File: config.mk
export PLATFORM = ihp-sg13g2
export DESIGN_NAME = ram_arbiter_flat
export DESIGN_NICKNAME = d
export VERILOG_FILES = /design/src/rtl/ram_arbiter_if.sv /design/src/rtl/ram_arbiter.sv /design/src/flat_wrapper.sv
export SDC_FILE = /design/constraint.sdc
export NUM_CORES = 1
export LEC_CHECK = 0
export BUFFER_PORTS_ARGS = -buffer_cell sg13g2_buf_2
export CAP_MARGIN = 20
export CORE_MARGIN = 20
export CORE_UTILIZATION = 44
export CTS_CLUSTER_DIAMETER = 50
export CTS_CLUSTER_SIZE = 7
export DETAILED_ROUTE_END_ITERATION = 16
export MAX_ROUTING_LAYER = Metal4
export PLACE_DENSITY = 0.8
export SLEW_MARGIN = 20
export SYNTH_ARGS = -nofsm -noshare
export SYNTH_HDL_FRONTEND = slang
export SYNTH_SLANG_ARGS = --single-unit
File: constraint.sdc
create_clock -name clk -period 1 [get_ports clk]
set_input_delay 0.15 -clock clk [delete_from_list [all_inputs] [get_ports clk]]
set_output_delay 0.15 -clock clk [all_outputs]
set_load 0.005 [all_outputs]
File: src/rtl/ram_arbiter_if.sv
// Two requester ports (fetch, load/store) plus the RAM-side bus of the RAM arbiter.
// The slave modport is the arbiter's view; master is the core+RAM side.
interface ram_arbiter_if #(
  parameter int DATA_W = 32,
  parameter int ADDR_W = 32
);
  logic              req0;
  logic              we0;
  logic [ADDR_W-1:0] addr0;
  logic [DATA_W-1:0] wdata0;
  logic              gnt0;
  logic              rvalid0;
  logic              rerr0;

  logic              req1;
  logic              we1;
  logic [ADDR_W-1:0] addr1;
  logic [DATA_W-1:0] wdata1;
  logic              gnt1;
  logic              rvalid1;
  logic              rerr1;

  logic [DATA_W-1:0] rdata;

  logic [ADDR_W-1:0] mem_addr;
  logic              mem_enab;
  logic [DATA_W-1:0] mem_wdata;
  logic [DATA_W-1:0] mem_rdata;

  modport slave (
    input  req0, we0, addr0, wdata0,
    input  req1, we1, addr1, wdata1,
    input  mem_rdata,
    output gnt0, rvalid0, rerr0,
    output gnt1, rvalid1, rerr1,
    output rdata,
    output mem_addr, mem_enab, mem_wdata
  );

  modport master (
    output req0, we0, addr0, wdata0,
    output req1, we1, addr1, wdata1,
    output mem_rdata,
    input  gnt0, rvalid0, rerr0,
    input  gnt1, rvalid1, rerr1,
    input  rdata,
    input  mem_addr, mem_enab, mem_wdata
  );
endinterface

File: src/rtl/ram_arbiter.sv
// Round-robin arbiter sharing one single-ported word RAM between fetch (port 0)
// and load/store (port 1): IDLE/RESP accept, ACCESS drives the RAM for one cycle.
module ram_arbiter #(
  parameter int DATA_W    = 32,
  parameter int ADDR_W    = 32,
  parameter int MEM_WORDS = 64
) (
  input logic          clk,
  input logic          reset,
  ram_arbiter_if.slave bus
);

  typedef enum logic [1:0] {
    IDLE   = 2'd0,
    ACCESS = 2'd1,
    RESP   = 2'd2
  } state_t;

  typedef struct packed {
    logic              port;
    logic              we;
    logic              inr;
    logic [ADDR_W-1:0] addr;
    logic [DATA_W-1:0] wdata;
  } cmd_t;

  localparam logic [ADDR_W-3:0] LP_MEM_WORDS = (ADDR_W-2)'(MEM_WORDS);

  state_t            r_state;
  cmd_t              r_cmd;
  logic              r_last_grant;
  logic [1:0]        r_rvalid;
  logic [1:0]        r_rerr;
  logic [DATA_W-1:0] r_rdata;

  logic [1:0]        w_req;
  logic              w_can_gnt;
  logic [1:0]        w_gnt;
  cmd_t              w_sel;

  assign w_req     = {bus.req1, bus.req0};
  assign w_can_gnt = ((r_state == IDLE) || (r_state == RESP)) && !reset;

  // On a tie the port that did not win last time goes first.
  always_comb begin
    w_gnt = 2'b00;
    if (w_can_gnt) begin
      case (w_req)
        2'b01:   w_gnt = 2'b01;
        2'b10:   w_gnt = 2'b10;
        2'b11:   w_gnt = r_last_grant ? 2'b01 : 2'b10;
        default: w_gnt = 2'b00;
      endcase
    end
  end

  always_comb begin
    w_sel.port  = w_gnt[1];
    w_sel.we    = w_gnt[1] ? bus.we1    : bus.we0;
    w_sel.addr  = w_gnt[1] ? bus.addr1  : bus.addr0;
    w_sel.wdata = w_gnt[1] ? bus.wdata1 : bus.wdata0;
    w_sel.inr   = (w_sel.addr[ADDR_W-1:2] < LP_MEM_WORDS);
  end

  always_ff @(posedge clk) begin
    if (reset) begin
      r_state      <= IDLE;
      r_cmd        <= '0;
      r_last_grant <= 1'b1;
      r_rvalid     <= 2'b00;
      r_rerr       <= 2'b00;
      r_rdata      <= '0;
    end else begin
      r_rvalid <= 2'b00;
      r_rerr   <= 2'b00;
      case (r_state)
        IDLE, RESP: begin
          if (|w_gnt) begin
            r_state      <= ACCESS;
            r_cmd        <= w_sel;
            r_last_grant <= w_sel.port;
          end else begin
            r_state <= IDLE;
          end
        end
        ACCESS: begin
          // On writes this still captures the pre-write word.
          r_state                <= RESP;
          r_rvalid[r_cmd.port]   <= 1'b1;
          r_rerr[r_cmd.port]     <= !r_cmd.inr;
          r_rdata                <= r_cmd.inr ? bus.mem_rdata : '0;
        end
        default: r_state <= IDLE;
      endcase
    end
  end

  assign bus.gnt0      = w_gnt[0];
  assign bus.gnt1      = w_gnt[1];
  assign bus.rvalid0   = r_rvalid[0];
  assign bus.rvalid1   = r_rvalid[1];
  assign bus.rerr0     = r_rerr[0];
  assign bus.rerr1     = r_rerr[1];
  assign bus.rdata     = r_rdata;

  // Address/data hold between accesses; the write strobe exists only in ACCESS.
  assign bus.mem_addr  = r_cmd.addr;
  assign bus.mem_wdata = r_cmd.wdata;
  assign bus.mem_enab  = (r_state == ACCESS) && r_cmd.we && r_cmd.inr;

endmodule

File: src/flat_wrapper.sv
// flat-port wrapper written by rule: the top's interface ports become plain ports
module ram_arbiter_flat 
#(
  parameter int DATA_W    = 32,
  parameter int ADDR_W    = 32,
  parameter int MEM_WORDS = 64
)
  (clk, reset, bus_req0, bus_we0, bus_addr0, bus_wdata0, bus_req1, bus_we1, bus_addr1, bus_wdata1, bus_mem_rdata, bus_gnt0, bus_rvalid0, bus_rerr0, bus_gnt1, bus_rvalid1, bus_rerr1, bus_rdata, bus_mem_addr, bus_mem_enab, bus_mem_wdata);
  ram_arbiter_if #(.DATA_W(DATA_W), .ADDR_W(ADDR_W)) bus_i ();
  input logic clk;
  input logic reset;
  input wire logic [$bits(bus_i.req0)-1:0] bus_req0;
  input wire logic [$bits(bus_i.we0)-1:0] bus_we0;
  input wire logic [$bits(bus_i.addr0)-1:0] bus_addr0;
  input wire logic [$bits(bus_i.wdata0)-1:0] bus_wdata0;
  input wire logic [$bits(bus_i.req1)-1:0] bus_req1;
  input wire logic [$bits(bus_i.we1)-1:0] bus_we1;
  input wire logic [$bits(bus_i.addr1)-1:0] bus_addr1;
  input wire logic [$bits(bus_i.wdata1)-1:0] bus_wdata1;
  input wire logic [$bits(bus_i.mem_rdata)-1:0] bus_mem_rdata;
  output wire logic [$bits(bus_i.gnt0)-1:0] bus_gnt0;
  output wire logic [$bits(bus_i.rvalid0)-1:0] bus_rvalid0;
  output wire logic [$bits(bus_i.rerr0)-1:0] bus_rerr0;
  output wire logic [$bits(bus_i.gnt1)-1:0] bus_gnt1;
  output wire logic [$bits(bus_i.rvalid1)-1:0] bus_rvalid1;
  output wire logic [$bits(bus_i.rerr1)-1:0] bus_rerr1;
  output wire logic [$bits(bus_i.rdata)-1:0] bus_rdata;
  output wire logic [$bits(bus_i.mem_addr)-1:0] bus_mem_addr;
  output wire logic [$bits(bus_i.mem_enab)-1:0] bus_mem_enab;
  output wire logic [$bits(bus_i.mem_wdata)-1:0] bus_mem_wdata;
  assign bus_i.req0 = bus_req0;
  assign bus_i.we0 = bus_we0;
  assign bus_i.addr0 = bus_addr0;
  assign bus_i.wdata0 = bus_wdata0;
  assign bus_i.req1 = bus_req1;
  assign bus_i.we1 = bus_we1;
  assign bus_i.addr1 = bus_addr1;
  assign bus_i.wdata1 = bus_wdata1;
  assign bus_i.mem_rdata = bus_mem_rdata;
  assign bus_gnt0 = bus_i.gnt0;
  assign bus_rvalid0 = bus_i.rvalid0;
  assign bus_rerr0 = bus_i.rerr0;
  assign bus_gnt1 = bus_i.gnt1;
  assign bus_rvalid1 = bus_i.rvalid1;
  assign bus_rerr1 = bus_i.rerr1;
  assign bus_rdata = bus_i.rdata;
  assign bus_mem_addr = bus_i.mem_addr;
  assign bus_mem_enab = bus_i.mem_enab;
  assign bus_mem_wdata = bus_i.mem_wdata;
  ram_arbiter #(.DATA_W(DATA_W), .ADDR_W(ADDR_W), .MEM_WORDS(MEM_WORDS)) u_core (.clk(clk), .reset(reset), .bus(bus_i));
endmodule
# --- Yosys cells after proc, flatten, opt, wreduce, memory -nomap -nowiden ---
# Index checks and enable logic that the tools add are counted.
word_totals:
  ff_bits: 106
  input_bits: 166
  out_inout_bits: 103
op_classes:
  magnitude_cmp: 3
  eq_ne: 5
  mux: 11
  bitwise: 2
  reduce_logical: 12
ops:
  columns: ["operator", "count"]
  rows:
  - ["two-way mux 32 bit", 3]
  - ["less-than comparator 30 x 7 -> 1 bit (second input constant)", 1]
  - ["equality test 2 bit (second input constant)", 3]
  - ["one-hot mux 2 bit (3 select lines)", 1]
  - ["OR reduction 2 bit", 3]
  - ["equality test 2 x 1 -> 1 bit (second input constant)", 2]
  - ["logical AND 1 bit", 4]
  - ["two-way mux 2 bit", 2]
  - ["one-hot mux 2 bit (2 select lines)", 1]
  - ["two-way mux 1 bit", 3]
  - ["bitwise AND 2 bit", 1]
  - ["zero test 1 bit", 2]
  - ["zero test 2 bit", 1]
  - ["less-than comparator 1 x 2 -> 1 bit (second input constant)", 1]
  - ["AND reduction 2 bit", 1]
  - ["demux 1 bit (select 1 bit)", 1]
  - ["greater-or-equal comparator 1 bit (second input constant)", 1]
  - ["logical OR 1 bit", 1]
  - ["NOT 1 bit", 1]

# --- Longest topological paths before layout ---
# Gate-level depths: netlist of run 1.
depth:
  ltp_word: 7
  ltp_mapped: 9

# --- Worst setup path after synthesis of run 1 ---
# Ideal clock, no wire load.
synth_timing:
  path_kind: "input to register"
  startpoint: "in reset"
  endpoint: "reg u_core.r_cmd[64] in the netlist's numbering"
  arrival_ps: 851
  required_ps: 875
  path_slack_ps: 25
  path_stages: 8
  path_buffers: 3
  path_cell_list: "buf_8 -> nor2_2 -> and3_1 -> buf_8 -> buf_16 -> a22oi_1 -> or3_1 -> a21oi_2"
synth_between:
  elab_chain_len: 5
  word_cells_on_any_way: 7
  cone_classes: "1 x order compare; 2 x mux; 4 x reduce/logical"
synth_lines:
  columns: ["element", "line_no", "text"]
  rows:
  - ["start: declaration", "flat_wrapper.sv:11", "input logic reset;"]
  - ["zero test 1 bit", "ram_arbiter.sv:42", "assign w_can_gnt = ((r_state == IDLE) || (r_state == RESP)) && !reset;"]
  - ["logical AND 1 bit", "ram_arbiter.sv:42", null]
  - ["two-way mux 2 bit", "ram_arbiter.sv:47", "if (w_can_gnt) begin"]
  - ["two-way mux 32 bit or OR reduction 2 bit (tied branches)", "ram_arbiter.sv:60, ram_arbiter.sv:78", null]
  - ["less-than comparator 30 x 7 -> 1 bit or AND reduction 2 bit (tied branches)", null, null]
  - ["end signal: assignment", "ram_arbiter.sv:80", "r_cmd <= w_sel;"]
  - ["end: declaration", "ram_arbiter.sv:30", "cmd_t r_cmd;"]
# Parallel ways exist; a longest one is shown, timed or not.
# A chain may end at the register's enable or synchronous reset.

# --- Worst setup path after layout of run 1 ---
layout_timing:
  startpoint: "reg u_core.r_state[0]"
  endpoint: "reg u_core.r_cmd[64] in the netlist's numbering"
layout_between:
  elab_chain_len: 6
  word_cells_on_any_way: 10
  cone_classes: "1 x order compare; 1 x eq/ne; 2 x mux; 6 x reduce/logical"
layout_lines:
  columns: ["element", "line_no", "text"]
  rows:
  - ["start: declaration", "ram_arbiter.sv:29", "state_t r_state;"]
  - ["start signal: assignment", "ram_arbiter.sv:67", "r_state <= IDLE;"]
  - ["start signal: assignment", "ram_arbiter.sv:79", "r_state <= ACCESS;"]
  - ["start signal: assignment", "ram_arbiter.sv:83", "r_state <= IDLE;"]
  - ["equality test 2 bit or zero test 2 bit (tied branches)", "ram_arbiter.sv:42, ram_arbiter.sv:76", null]
  - ["logical OR 1 bit", "ram_arbiter.sv:42", null]
  - ["logical AND 1 bit", "ram_arbiter.sv:42", null]
  - ["two-way mux 2 bit", "ram_arbiter.sv:47", null]
  - ["two-way mux 32 bit or OR reduction 2 bit (tied branches)", "ram_arbiter.sv:60, ram_arbiter.sv:78", null]
  - ["less-than comparator 30 x 7 -> 1 bit or AND reduction 2 bit (tied branches)", null, null]
# Parallel ways exist; a longest one is shown, timed or not.

==> results.sh, run 1 <==
export IMPL_status="finished, violations left"
export IMPL_violations="fanout limit, setup timing"
export IMPL_synth_seq_cells=106
export IMPL_gp_congestion=0.7847
export IMPL_timing_final_crit_share_pct=114.8
export IMPL_synth_largest_area_cell="dfrbpq_1"
export IMPL_dieArea_sq_um=36260
export IMPL_num_vias=5396
export IMPL_drive_above_1_share_pct=40.44
export IMPL_final_cell_count_no_fill=1051
export IMPL_grt_usage_pct=13.85
export IMPL_slew_headroom_pct=90.78
export IMPL_synth_area_sq_um=9956
export IMPL_synthSimpleGateAreaFrac_pct=16.59
export IMPL_fin_util_pct=71.34
export IMPL_critPathLaunchType="flop"
export IMPL_drt_iter0_markers=321
export IMPL_synth_ff_type="dfrbpq_1"
export IMPL_worst_slack_ns=-0.1482
export IMPL_power_per_cell_area_nw_per_um2=717.0
export IMPL_dp_hpwl_um=21640
export IMPL_syn2layout_area_growth_pct=58.70
export IMPL_totalWireLength_um=28190
export IMPL_cts_sinks=106
export IMPL_avgSynthCellArea_sq_um=16.16
export IMPL_h_tree_depth=4
export IMPL_path_cells="nor2_2 > nand3_1 > buf_2 > inv_8 > buf_1 > buf_8 > a22oi_1 > or3_1 > a21oi_2"
export IMPL_ant_nets=0
export IMPL_dieWidth_um=190.4
export IMPL_setup_viol=73
export IMPL_port_buffers=268
export IMPL_tap_cell_count=0
export IMPL_slew_violations=0
export IMPL_end_kind="flop"
export IMPL_peakVddDrop_v=0.01349
export IMPL_coreArea_sq_um=22150
export IMPL_nets=1213
export IMPL_synth_area_top_cells="dfrbpq_1 52%, nor3_1 6.1%, mux2_1 5.8%, buf_1 5.6%, nor2_1 4.6%"
export IMPL_ios=269
export IMPL_n_antenna_cell=0
export IMPL_grt_overflow_total=0
export IMPL_cp_slowest_cell="dfrbpq_2"
export IMPL_detail_route_wl_per_cell_um=26.82
export IMPL_die_y_um=190.4
export IMPL_clock_latency_ns=0.30
export IMPL_cp_arrival_ns=1.32
export IMPL_crit_type="flop to flop"
export IMPL_fillCellCount=969
export IMPL_synth_compound_area_share_pct=10.23
export IMPL_p_leak_nw=553.6
export IMPL_cts_path_max_buffers=2
export IMPL_hold_class="input pin to flop"
export IMPL_crit_fanout=6
export IMPL_route_detailed_drc=0
export IMPL_drv_fanout=1
export IMPL_worst_slew_pin_slew_ns=0.2313
export IMPL_ys_seq_area_share_pct=52.17
export IMPL_grt_setup_unrepaired="true"
export IMPL_num_rows=39
export IMPL_cts_buffers=17
export IMPL_netlist_instances=616
export IMPL_slowest_delay_ns=0.18
export IMPL_period_needed_ns=1.148
export IMPL_grt_pass1_wl_um=40250
export IMPL_yosysWarnings=1
export IMPL_crit_required_ns=1.17
export IMPL_synth_comb_area_leader="simple AND/OR/NAND/NOR gates"
export IMPL_cts_root_buf="buf_8"
export IMPL_yosys_top_cells_count="106 x dfrbpq_1, 77 x buf_1, 68 x inv_1"
export IMPL_fmax_mhz=870.9
export IMPL_synthMuxAreaShare_pct=5.833
export IMPL_synth_cell_types=28
export IMPL_synth_top_area_share_pct=52.17
export IMPL_dr_pass1_iters=4
export IMPL_place_inst=991
export IMPL_hold_viol=0
export IMPL_cap_violations=0
export IMPL_grt_pass1_vias=5636
export IMPL_synth_xor_xnor_area_share_pct=0
export IMPL_routed_via_density=5.134
export IMPL_grt_max_degree=17
export IMPL_initial_core_util_pct=44.95
export IMPL_clk_pin_slew_ns=0.03
export IMPL_synth_most_common_cell="dfrbpq_1"
export IMPL_cts_tree="done"
export IMPL_fin_skew_ns=0.007769
export IMPL_antenna_found_initial=0
[layout make-up]
class,count,area [sq um],share of cell area [%]
clock buffers,17,749.3,4.743
clock inverters,6,32.66,0.2067
inverters,69,388.3,2.458
multi-input cells,334,3622,22.92
flip-flops and latches,106,5196,32.89
tie cells,106,769.3,4.869
repair buffers,413,5042,31.91
[where the power goes]
group	internal [mW]	total [mW]	switching, mW
logic	0.881	1.54	0.656
registers	6.06	6.15	0.0881
clock network	2.41	3.64	1.23
[state kept, by name, indices dropped and copies added (netlist names)]
name,flops
u_core.r_cmd,3
u_core.r_rvalid,2
u_core.r_last_grant,1
u_core.bus.rdata,32
u_core.r_state,2
u_core.bus.mem_wdata,32
u_core.r_rerr,2
u_core.bus.mem_addr,32
[cells in the final DEF (no fill, tap or decap), types with 3 or more instances in the layout]
master	n
buf_8	35
tiehi	106
dfrbpq_1	104
dlygate4sd3_1	16
and2_1	3
buf_16	37
nand2b_1	3
buf_1	57
nand2_1	35
nor3_1	30
inv_1	74
nor4_1	11
nor3_2	37
a22oi_1	34
o21ai_1	36
a21oi_1	25
nor2_1	51
buf_2	280
mux2_1	32
nor2_2	13
nor2b_1	3
a21oi_2	10
buf_4	5
[final timing paths]
check | start | to | slack [ns] | cells past startpoint
worst max register to register | u_core.r_state[0] | u_core.r_cmd[64] | -0.15 | 9
worst max-delay path | u_core.r_state[0] | u_core.r_cmd[64] | -0.15 | 9
worst min-delay path | bus_wdata1[22] | u_core.bus.mem_wdata[22] | 0.02 | 3
worst min register to register | u_core.r_cmd[66] | u_core.r_rvalid[0] | 0.28 | 1
[logic make-up (layout without fill, tap and decap cells)]
logic type | Yosys count | after routing
other cells | 1 | 106
compound gates | 105 | 105
flops | 106 | 106
simple gates | 197 | 197
mux | 32 | 32
buf+inv | 175 | 505
[per-stage QoR]
stage | setup slack [ns] | hold slack, ns | setup TNS, ns | area, sq um | total power, mW
floorplan | 0.02475 | 0.2456 | 0 | 10720 | 6.794
global placement | -0.1738 | 0.2711 | -7.555 | 13320 | 7.345
detailed placement | -0.1914 | 0.2785 | -9.787 | 13320 | 7.375
CTS | -0.1712 | 0.0008869 | -6.270 | 14980 | 11.21
global route | -0.2155 | 0.002063 | -10.64 | 15800 | 11.69
finish | -0.1482 | 0.01670 | -6.485 | 15800 | 11.33
[per-layer routing]
metal	wire [um]	GRT usage (%)	share of wire (%)
Metal2	15070	25.43	53
Metal5	0	-	0
Metal4	842	0	3.0
Metal3	12270	15.59	44
[worst max-delay path: cells and delay by family (launching register included)]
| kind | cells | cell delay (ns) |
|---|---|---|
| buffers and inverters | 4 | 0.36 |
| AND/OR/NAND/NOR | 3 | 0.35 |
| flip-flops | 1 | 0.18 |
| AO/OA/AOI/OAI | 2 | 0.14 |
[repair_timing]
item | in CTS | in global routing
pin swaps | 11 | 34
hold endpoints to repair | 9 | 7
gates resized for setup | 62 | 79
endpoints found under the setup margin | 69 | 79
setup buffers | 19 | 8
hold buffers | 9 | 7
Note: power is estimated with default switching activity, not from simulation.
==> inputs of run 2 (changes only) <==
- CORE_MARGIN: 20 -> 30
==> run 2 against run 1 <==
  * The flow still finishes with violations (fanout limit, setup timing)
  * Via count rose by 2.0%
  * Clock-buffer cell count did not move
  * Sequential power is essentially flat
  * Core utilization is 1.1 points higher
  * Worst hold slack better by 0.0037 ns
  * Non-clock buffer count shrank 3
  * Total power rose by 1.3%
  * Sequential cell count did not move
  * Register-to-register slack about the same
  * Cell count decreased by 0.29%
  * Largest cell class unchanged
==> results.sh, run 2 (synthesis results as in run 1) <==
export IMPL_status="finished, violations left"
export IMPL_violations="fanout limit, setup timing"
export IMPL_grt_overflow_total=0
export IMPL_drv_fanout=1
export IMPL_p_leak_nw=545.8
export IMPL_nets=1210
export IMPL_worst_slack_ns=-0.1596
export IMPL_final_cell_count_no_fill=1048
export IMPL_initial_core_util_pct=45.09
export IMPL_end_kind="output port"
export IMPL_dr_pass1_iters=4
export IMPL_layout_common_cells="288 x buf_2, 106 x dfrbpq_1, 106 x tiehi"
export IMPL_coreArea_sq_um=22080
export IMPL_clk_pin_slew_ns=0.03
export IMPL_timing_final_crit_share_pct=116.0
export IMPL_regToRegSetupSlack_ns=-0.14
export IMPL_power_per_cell_area_nw_per_um2=717.4
export IMPL_die_y_um=210.4
export IMPL_final_common_cell="buf_2"
export IMPL_period_needed_ns=1.160
export IMPL_slew_violations=0
export IMPL_cts_path_max_buffers=2
export IMPL_rr_endpoint="u_core.r_cmd[64]"
export IMPL_port_buffers=268
export IMPL_route_detailed_drc=0
export IMPL_peakVddDrop_v=0.009487
export IMPL_holdPathStages=3
export IMPL_critPathLaunchType="flop"
export IMPL_detail_route_wl_per_cell_um=30.75
export IMPL_dieArea_sq_um=44280
export IMPL_cts_buffers=17
export IMPL_n_antenna_cell=0
export IMPL_dr_wl_metal4_um=876
export IMPL_hold_class="input pin to flop"
export IMPL_dieWidth_um=210.4
export IMPL_grt_usage_pct=12.21
export IMPL_crit_fanout=5
export IMPL_cts_root_buf="buf_8"
export IMPL_fin_skew_ns=0.006103
export IMPL_clock_latency_ns=0.29
export IMPL_routed_via_density=5.250
export IMPL_ios=269
export IMPL_r2r_start="u_core.r_last_grant"
export IMPL_totalWireLength_um=32220
export IMPL_grt_max_degree=17
export IMPL_grt_pass1_wl_um=43060
export IMPL_slew_headroom_pct=88.86
export IMPL_syn2layout_area_growth_pct=60.62
export IMPL_hp_start="bus_wdata1[7]"
export IMPL_crit_required_ns=0.85
export IMPL_cp_arrival_ns=1.01
export IMPL_r2r_cells=9
export IMPL_h_tree_depth=4
export IMPL_grt_pass1_vias=5501
export IMPL_dp_hpwl_um=24840
export IMPL_drive_above_1_share_pct=45.13
export IMPL_cap_violations=0
export IMPL_antenna_found_initial=0
export IMPL_hold_viol=0
export IMPL_placed_area_sq_um=13290
export IMPL_fmax_mhz=862.3
export IMPL_holdPathEnd="u_core.bus.mem_wdata[7]"
export IMPL_drt_metal2_wl_um=17180
export IMPL_cts_tree="done"
export IMPL_cts_sinks=106
export IMPL_fillCellCount=942
export IMPL_ant_nets=0
export IMPL_wl_metal3_um=14170
export IMPL_setup_viol=100
export IMPL_drt_iter0_markers=371
export IMPL_final_area_sq_um=15990
export IMPL_worst_slew_pin_slew_ns=0.2792
export IMPL_num_vias=5502
export IMPL_tap_cell_count=0
export IMPL_grt_setup_unrepaired="true"
export IMPL_place_inst=994
export IMPL_num_rows=39
export IMPL_gp_congestion=0.7699
export IMPL_crit_type="flop to output port"
run 2: cell types whose count changed in the layout (fill, tap and decap cells not counted), sizes merged:
cell | before | now
dlygate4sd3 | 16 | 4
buf | 414 | 423
run 2: worst max-delay path by stage:
stage	from	to	slack [ns]
global route	u_core.r_state[0]	bus_gnt1	-0.23
floorplan	reset	u_core.r_cmd[64]	0.02
finish	u_core.r_state[0]	bus_gnt1	-0.16
global placement	bus_addr1[29]	u_core.r_cmd[64]	-0.21
detailed placement	reset	u_core.bus.mem_addr[16]	-0.27
CTS	u_core.r_state[0]	bus_gnt1	-0.17
run 2: critical path: stages (launching register included):
cell and delay [ns]:
dfrbpq_1 0.18, nor2_2 0.06, buf_1 0.08, nand3_1 0.07, buf_4 0.11, inv_8 0.04, buf_16 0.07, buf_16 0.06
buf_16 0.06
run 2: stage by stage:
stage	power [mW]	setup TNS (ns)	setup slack [ns]	hold slack (ns)	util, %
floorplan	6.794	0	0.02475	0.2456	-
global placement	7.350	-3.043	-0.2090	0.2817	60.08
detailed placement	7.385	-7.768	-0.2737	0.2924	60.17
CTS	11.29	-5.724	-0.1706	0.0008551	68.59
global route	11.79	-12.55	-0.2319	0.001436	72.43
finish	11.47	-7.271	-0.1596	0.02037	72.43
run 2: layout make-up:
cell class                      instances  area, sq um  area share, %
Tie cell                              106        769.3          4.811
Multi-Input combinational cell        334         3805          23.79
Clock buffer                           17        749.3          4.686
Inverter                               69        388.3          2.428
Sequential cell                       106         5193          32.47
Clock inverter                          6        32.66         0.2042
Timing Repair Buffer                  410         5053          31.60
run 2: timing repair:
| item | CTS | global route |
|---|---|---|
| resized for setup | 102 | 103 |
| hold buffers | 1 | 3 |
| pin swaps | 40 | 25 |
| setup buffers | 20 | 10 |
| endpoints found under the setup margin | 82 | 103 |
| hold endpoints to repair | 1 | 3 |
| gates cloned | 0 | 0 |
run 2: per-layer routing:
layer,up-vias,part of all wire (%),track usage [%]
Metal5,-,0,-
Metal4,0,2.7,0
Metal3,150,44,14.57
Metal2,2522,53,21.42
Metal1,2830,-,-
run 2: report_power, final:
| group | total (mW) | switching [mW] | internal [mW] |
|---|---|---|---|
| Sequential | 6.15 | 0.0919 | 6.06 |
| Combinational | 1.62 | 0.709 | 0.907 |
| Clock | 3.70 | 1.29 | 2.41 |
==> inputs of run 3 (changes only) <==
==> constraint.sdc (replaced) <==
create_clock -name clk -period 1 [get_ports clk]
set_input_delay 0.1 -clock clk [delete_from_list [all_inputs] [get_ports clk]]
set_output_delay 0.1 -clock clk [all_outputs]
set_load 0.005 [all_outputs]
==> run 3 against run 2 <==
  * The flow still finishes with violations (fanout limit, setup timing)
  * Combinational power down 3%
  * Clock skew up 0.00053 ns
  * Highest routed layer unchanged
  * Worst setup slack better by 0.016 ns
  * Die area unchanged
  * Non-clock buffer count up 61
  * First-iteration DRC count up 7.5%
  * Register-to-register slack about the same
  * Core utilization up 0.89 points
  * Cell count up 5.8%
  * Cell area up 1.2%
  * Global-route usage up 0.92 points
  * Critical path depth up 2
==> results.sh, run 3 (synthesis results as in run 1) <==
export IMPL_num_rows=39
export IMPL_grt_usage_pct=13.13
export IMPL_grt_max_degree=17
export IMPL_tap_cell_count=0
export IMPL_cap_violations=0
export IMPL_layout_common_cells="285 x buf_2, 106 x tiehi, 105 x dfrbpq_1"
export IMPL_power_per_cell_area_nw_per_um2=702.6
export IMPL_dr_pass1_iters=5
export IMPL_violations="fanout limit, setup timing"
export IMPL_final_common_cell="buf_2"
export IMPL_h_tree_depth=4
export IMPL_ant_nets=0
export IMPL_cts_tree="done"
export IMPL_cts_sinks=106
export IMPL_worst_slack_ns=-0.1437
export IMPL_grt_overflow_total=0
export IMPL_fmax_mhz=874.3
export IMPL_final_cell_count_no_fill=1109
export IMPL_clock_latency_ns=0.30
export IMPL_hold_viol=0
export IMPL_place_inst=981
export IMPL_drive_above_1_share_pct=34.72
export IMPL_dp_hpwl_um=24540
export IMPL_dieWidth_um=210.4
export IMPL_clk_pin_slew_ns=0.03
export IMPL_totalWireLength_um=33690
export IMPL_status="finished, violations left"
export IMPL_nets=1271
export IMPL_fin_util_pct=73.32
export IMPL_detail_route_wl_per_cell_um=30.38
export IMPL_hp_start="bus_wdata0[2]"
export IMPL_crit_type="flop to flop"
export IMPL_dieArea_sq_um=44280
export IMPL_r2r_cells=10
export IMPL_die_y_um=210.4
export IMPL_grt_setup_unrepaired="true"
export IMPL_holdPathEnd="u_core.bus.mem_wdata[2]"
export IMPL_critPathLaunchType="flop"
export IMPL_cp_arrival_ns=1.30
export IMPL_coreArea_sq_um=22080
export IMPL_syn2layout_area_growth_pct=62.58
export IMPL_r2r_start="u_core.r_last_grant"
export IMPL_cts_root_buf="buf_8"
export IMPL_holdPathStages=3
export IMPL_n_antenna_cell=0
export IMPL_drv_fanout=1
export IMPL_crit_required_ns=1.15
export IMPL_period_needed_ns=1.144
export IMPL_hold_class="input pin to flop"
export IMPL_ios=269
export IMPL_slew_headroom_pct=92.03
export IMPL_port_buffers=268
export IMPL_route_detailed_drc=0
export IMPL_rr_endpoint="u_core.bus.mem_wdata[23]"
export IMPL_fillCellCount=909
export IMPL_cts_buffers=17
export IMPL_crit_fanout=7
export IMPL_cts_path_max_buffers=2
export IMPL_antenna_found_initial=0
export IMPL_p_total_mw=11.37
export IMPL_drt_iter0_markers=399
export IMPL_gp_congestion=0.7723
export IMPL_grt_pass1_wl_um=45980
export IMPL_routed_via_density=5.344
export IMPL_initial_core_util_pct=45.09
export IMPL_peakVddDrop_v=0.01000
export IMPL_slew_violations=0
export IMPL_p_leak_nw=537.9
export IMPL_regToRegSetupSlack_ns=-0.14
export IMPL_timing_final_crit_share_pct=114.4
export IMPL_setup_viol=77
export IMPL_fin_skew_ns=0.006637
export IMPL_worst_slew_pin_slew_ns=0.1999
export IMPL_num_vias=5927
export IMPL_end_kind="flop"
export IMPL_whs_ns=0.01899
export IMPL_grt_pass1_vias=5889
[run 3: cell types whose count changed in the layout (fill, tap and decap cells not counted), moves of 2 or more]
cell,change
nor3_2,-33
a21oi_1,+19
buf_8,-5
nor3_1,+33
nor2b_1,+3
a21oi_2,-19
nor2_1,+14
nor2_2,-14
buf_16,-15
buf_1,-4
buf_2,-3
dlygate4sd3_1,+86
nor2b_2,-3
buf_4,+2
[run 3: critical path, cell delays in order, from the launching register on]
cell and delay, ns:
dfrbpq_1 0.17, buf_2 0.07, nand2_1 0.03, nand3_1 0.11, buf_8 0.12, inv_16 0.03
buf_16 0.06, buf_16 0.06, buf_1 0.14, nand2_1 0.11, o21ai_1 0.08
[run 3: worst max-delay path by stage]
stage	from	slack, ns	endpoint
6_report	u_core.r_last_grant	-0.14	u_core.bus.mem_wdata[23]
5_1_grt	u_core.r_last_grant	-0.21	u_core.bus.mem_wdata[23]
4_1_cts	u_core.r_state[0]	-0.14	bus_gnt1
3_5_place_dp	reset	-0.20	u_core.bus.mem_addr[1]
3_3_place_gp	bus_addr0[29]	-0.08	u_core.r_cmd[64]
2_1_floorplan	u_core.r_state[0]	0.06	u_core.r_cmd[64]
[run 3: what timing repair did]
item	4_1_cts	5_1_grt
endpoints found under the setup margin	92	97
gates resized for setup	38	56
endpoints found under the hold margin	76	9
setup buffers	6	9
pin swaps	3	7
hold buffers	81	9
[run 3: routing by layer]
metal	vias to the layer above	global-route usage [%]	share of wire [%]	wire length, um
Metal1	2945	-	-	-
Metal2	2759	23.92	52	17630
Metal3	223	14.76	43	14400
Metal4	0	0.2639	4.9	1661
Metal5	-	-	0	0
[run 3: report_power, final]
group          internal, mW  switching, mW
clock                  2.41           1.24
combinational         0.907          0.658
sequential             6.06         0.0927
total                  9.38           1.99
[run 3: layout make-up]
type | count | area (sq um) | share of cell area [%]
multi-input combinational | 334 | 3404 | 21.03
clock buffer | 17 | 749.3 | 4.630
sequential | 106 | 5195 | 32.09
inverter | 69 | 404.6 | 2.500
clock inverter | 6 | 32.66 | 0.2018
timing repair buffer | 471 | 5632 | 34.79
tie | 106 | 769.3 | 4.753
[run 3: through the flow]
stage                     area, sq um  TNS, ns  setup WS, ns
final                           16190   -4.832       -0.1437
after global routing            16190   -9.708       -0.2115
after CTS                       15590   -5.203       -0.1401
after detailed placement        13140   -6.621       -0.1958
after global placement          13140   -1.386      -0.08300
after floorplan                 10720        0       0.06381
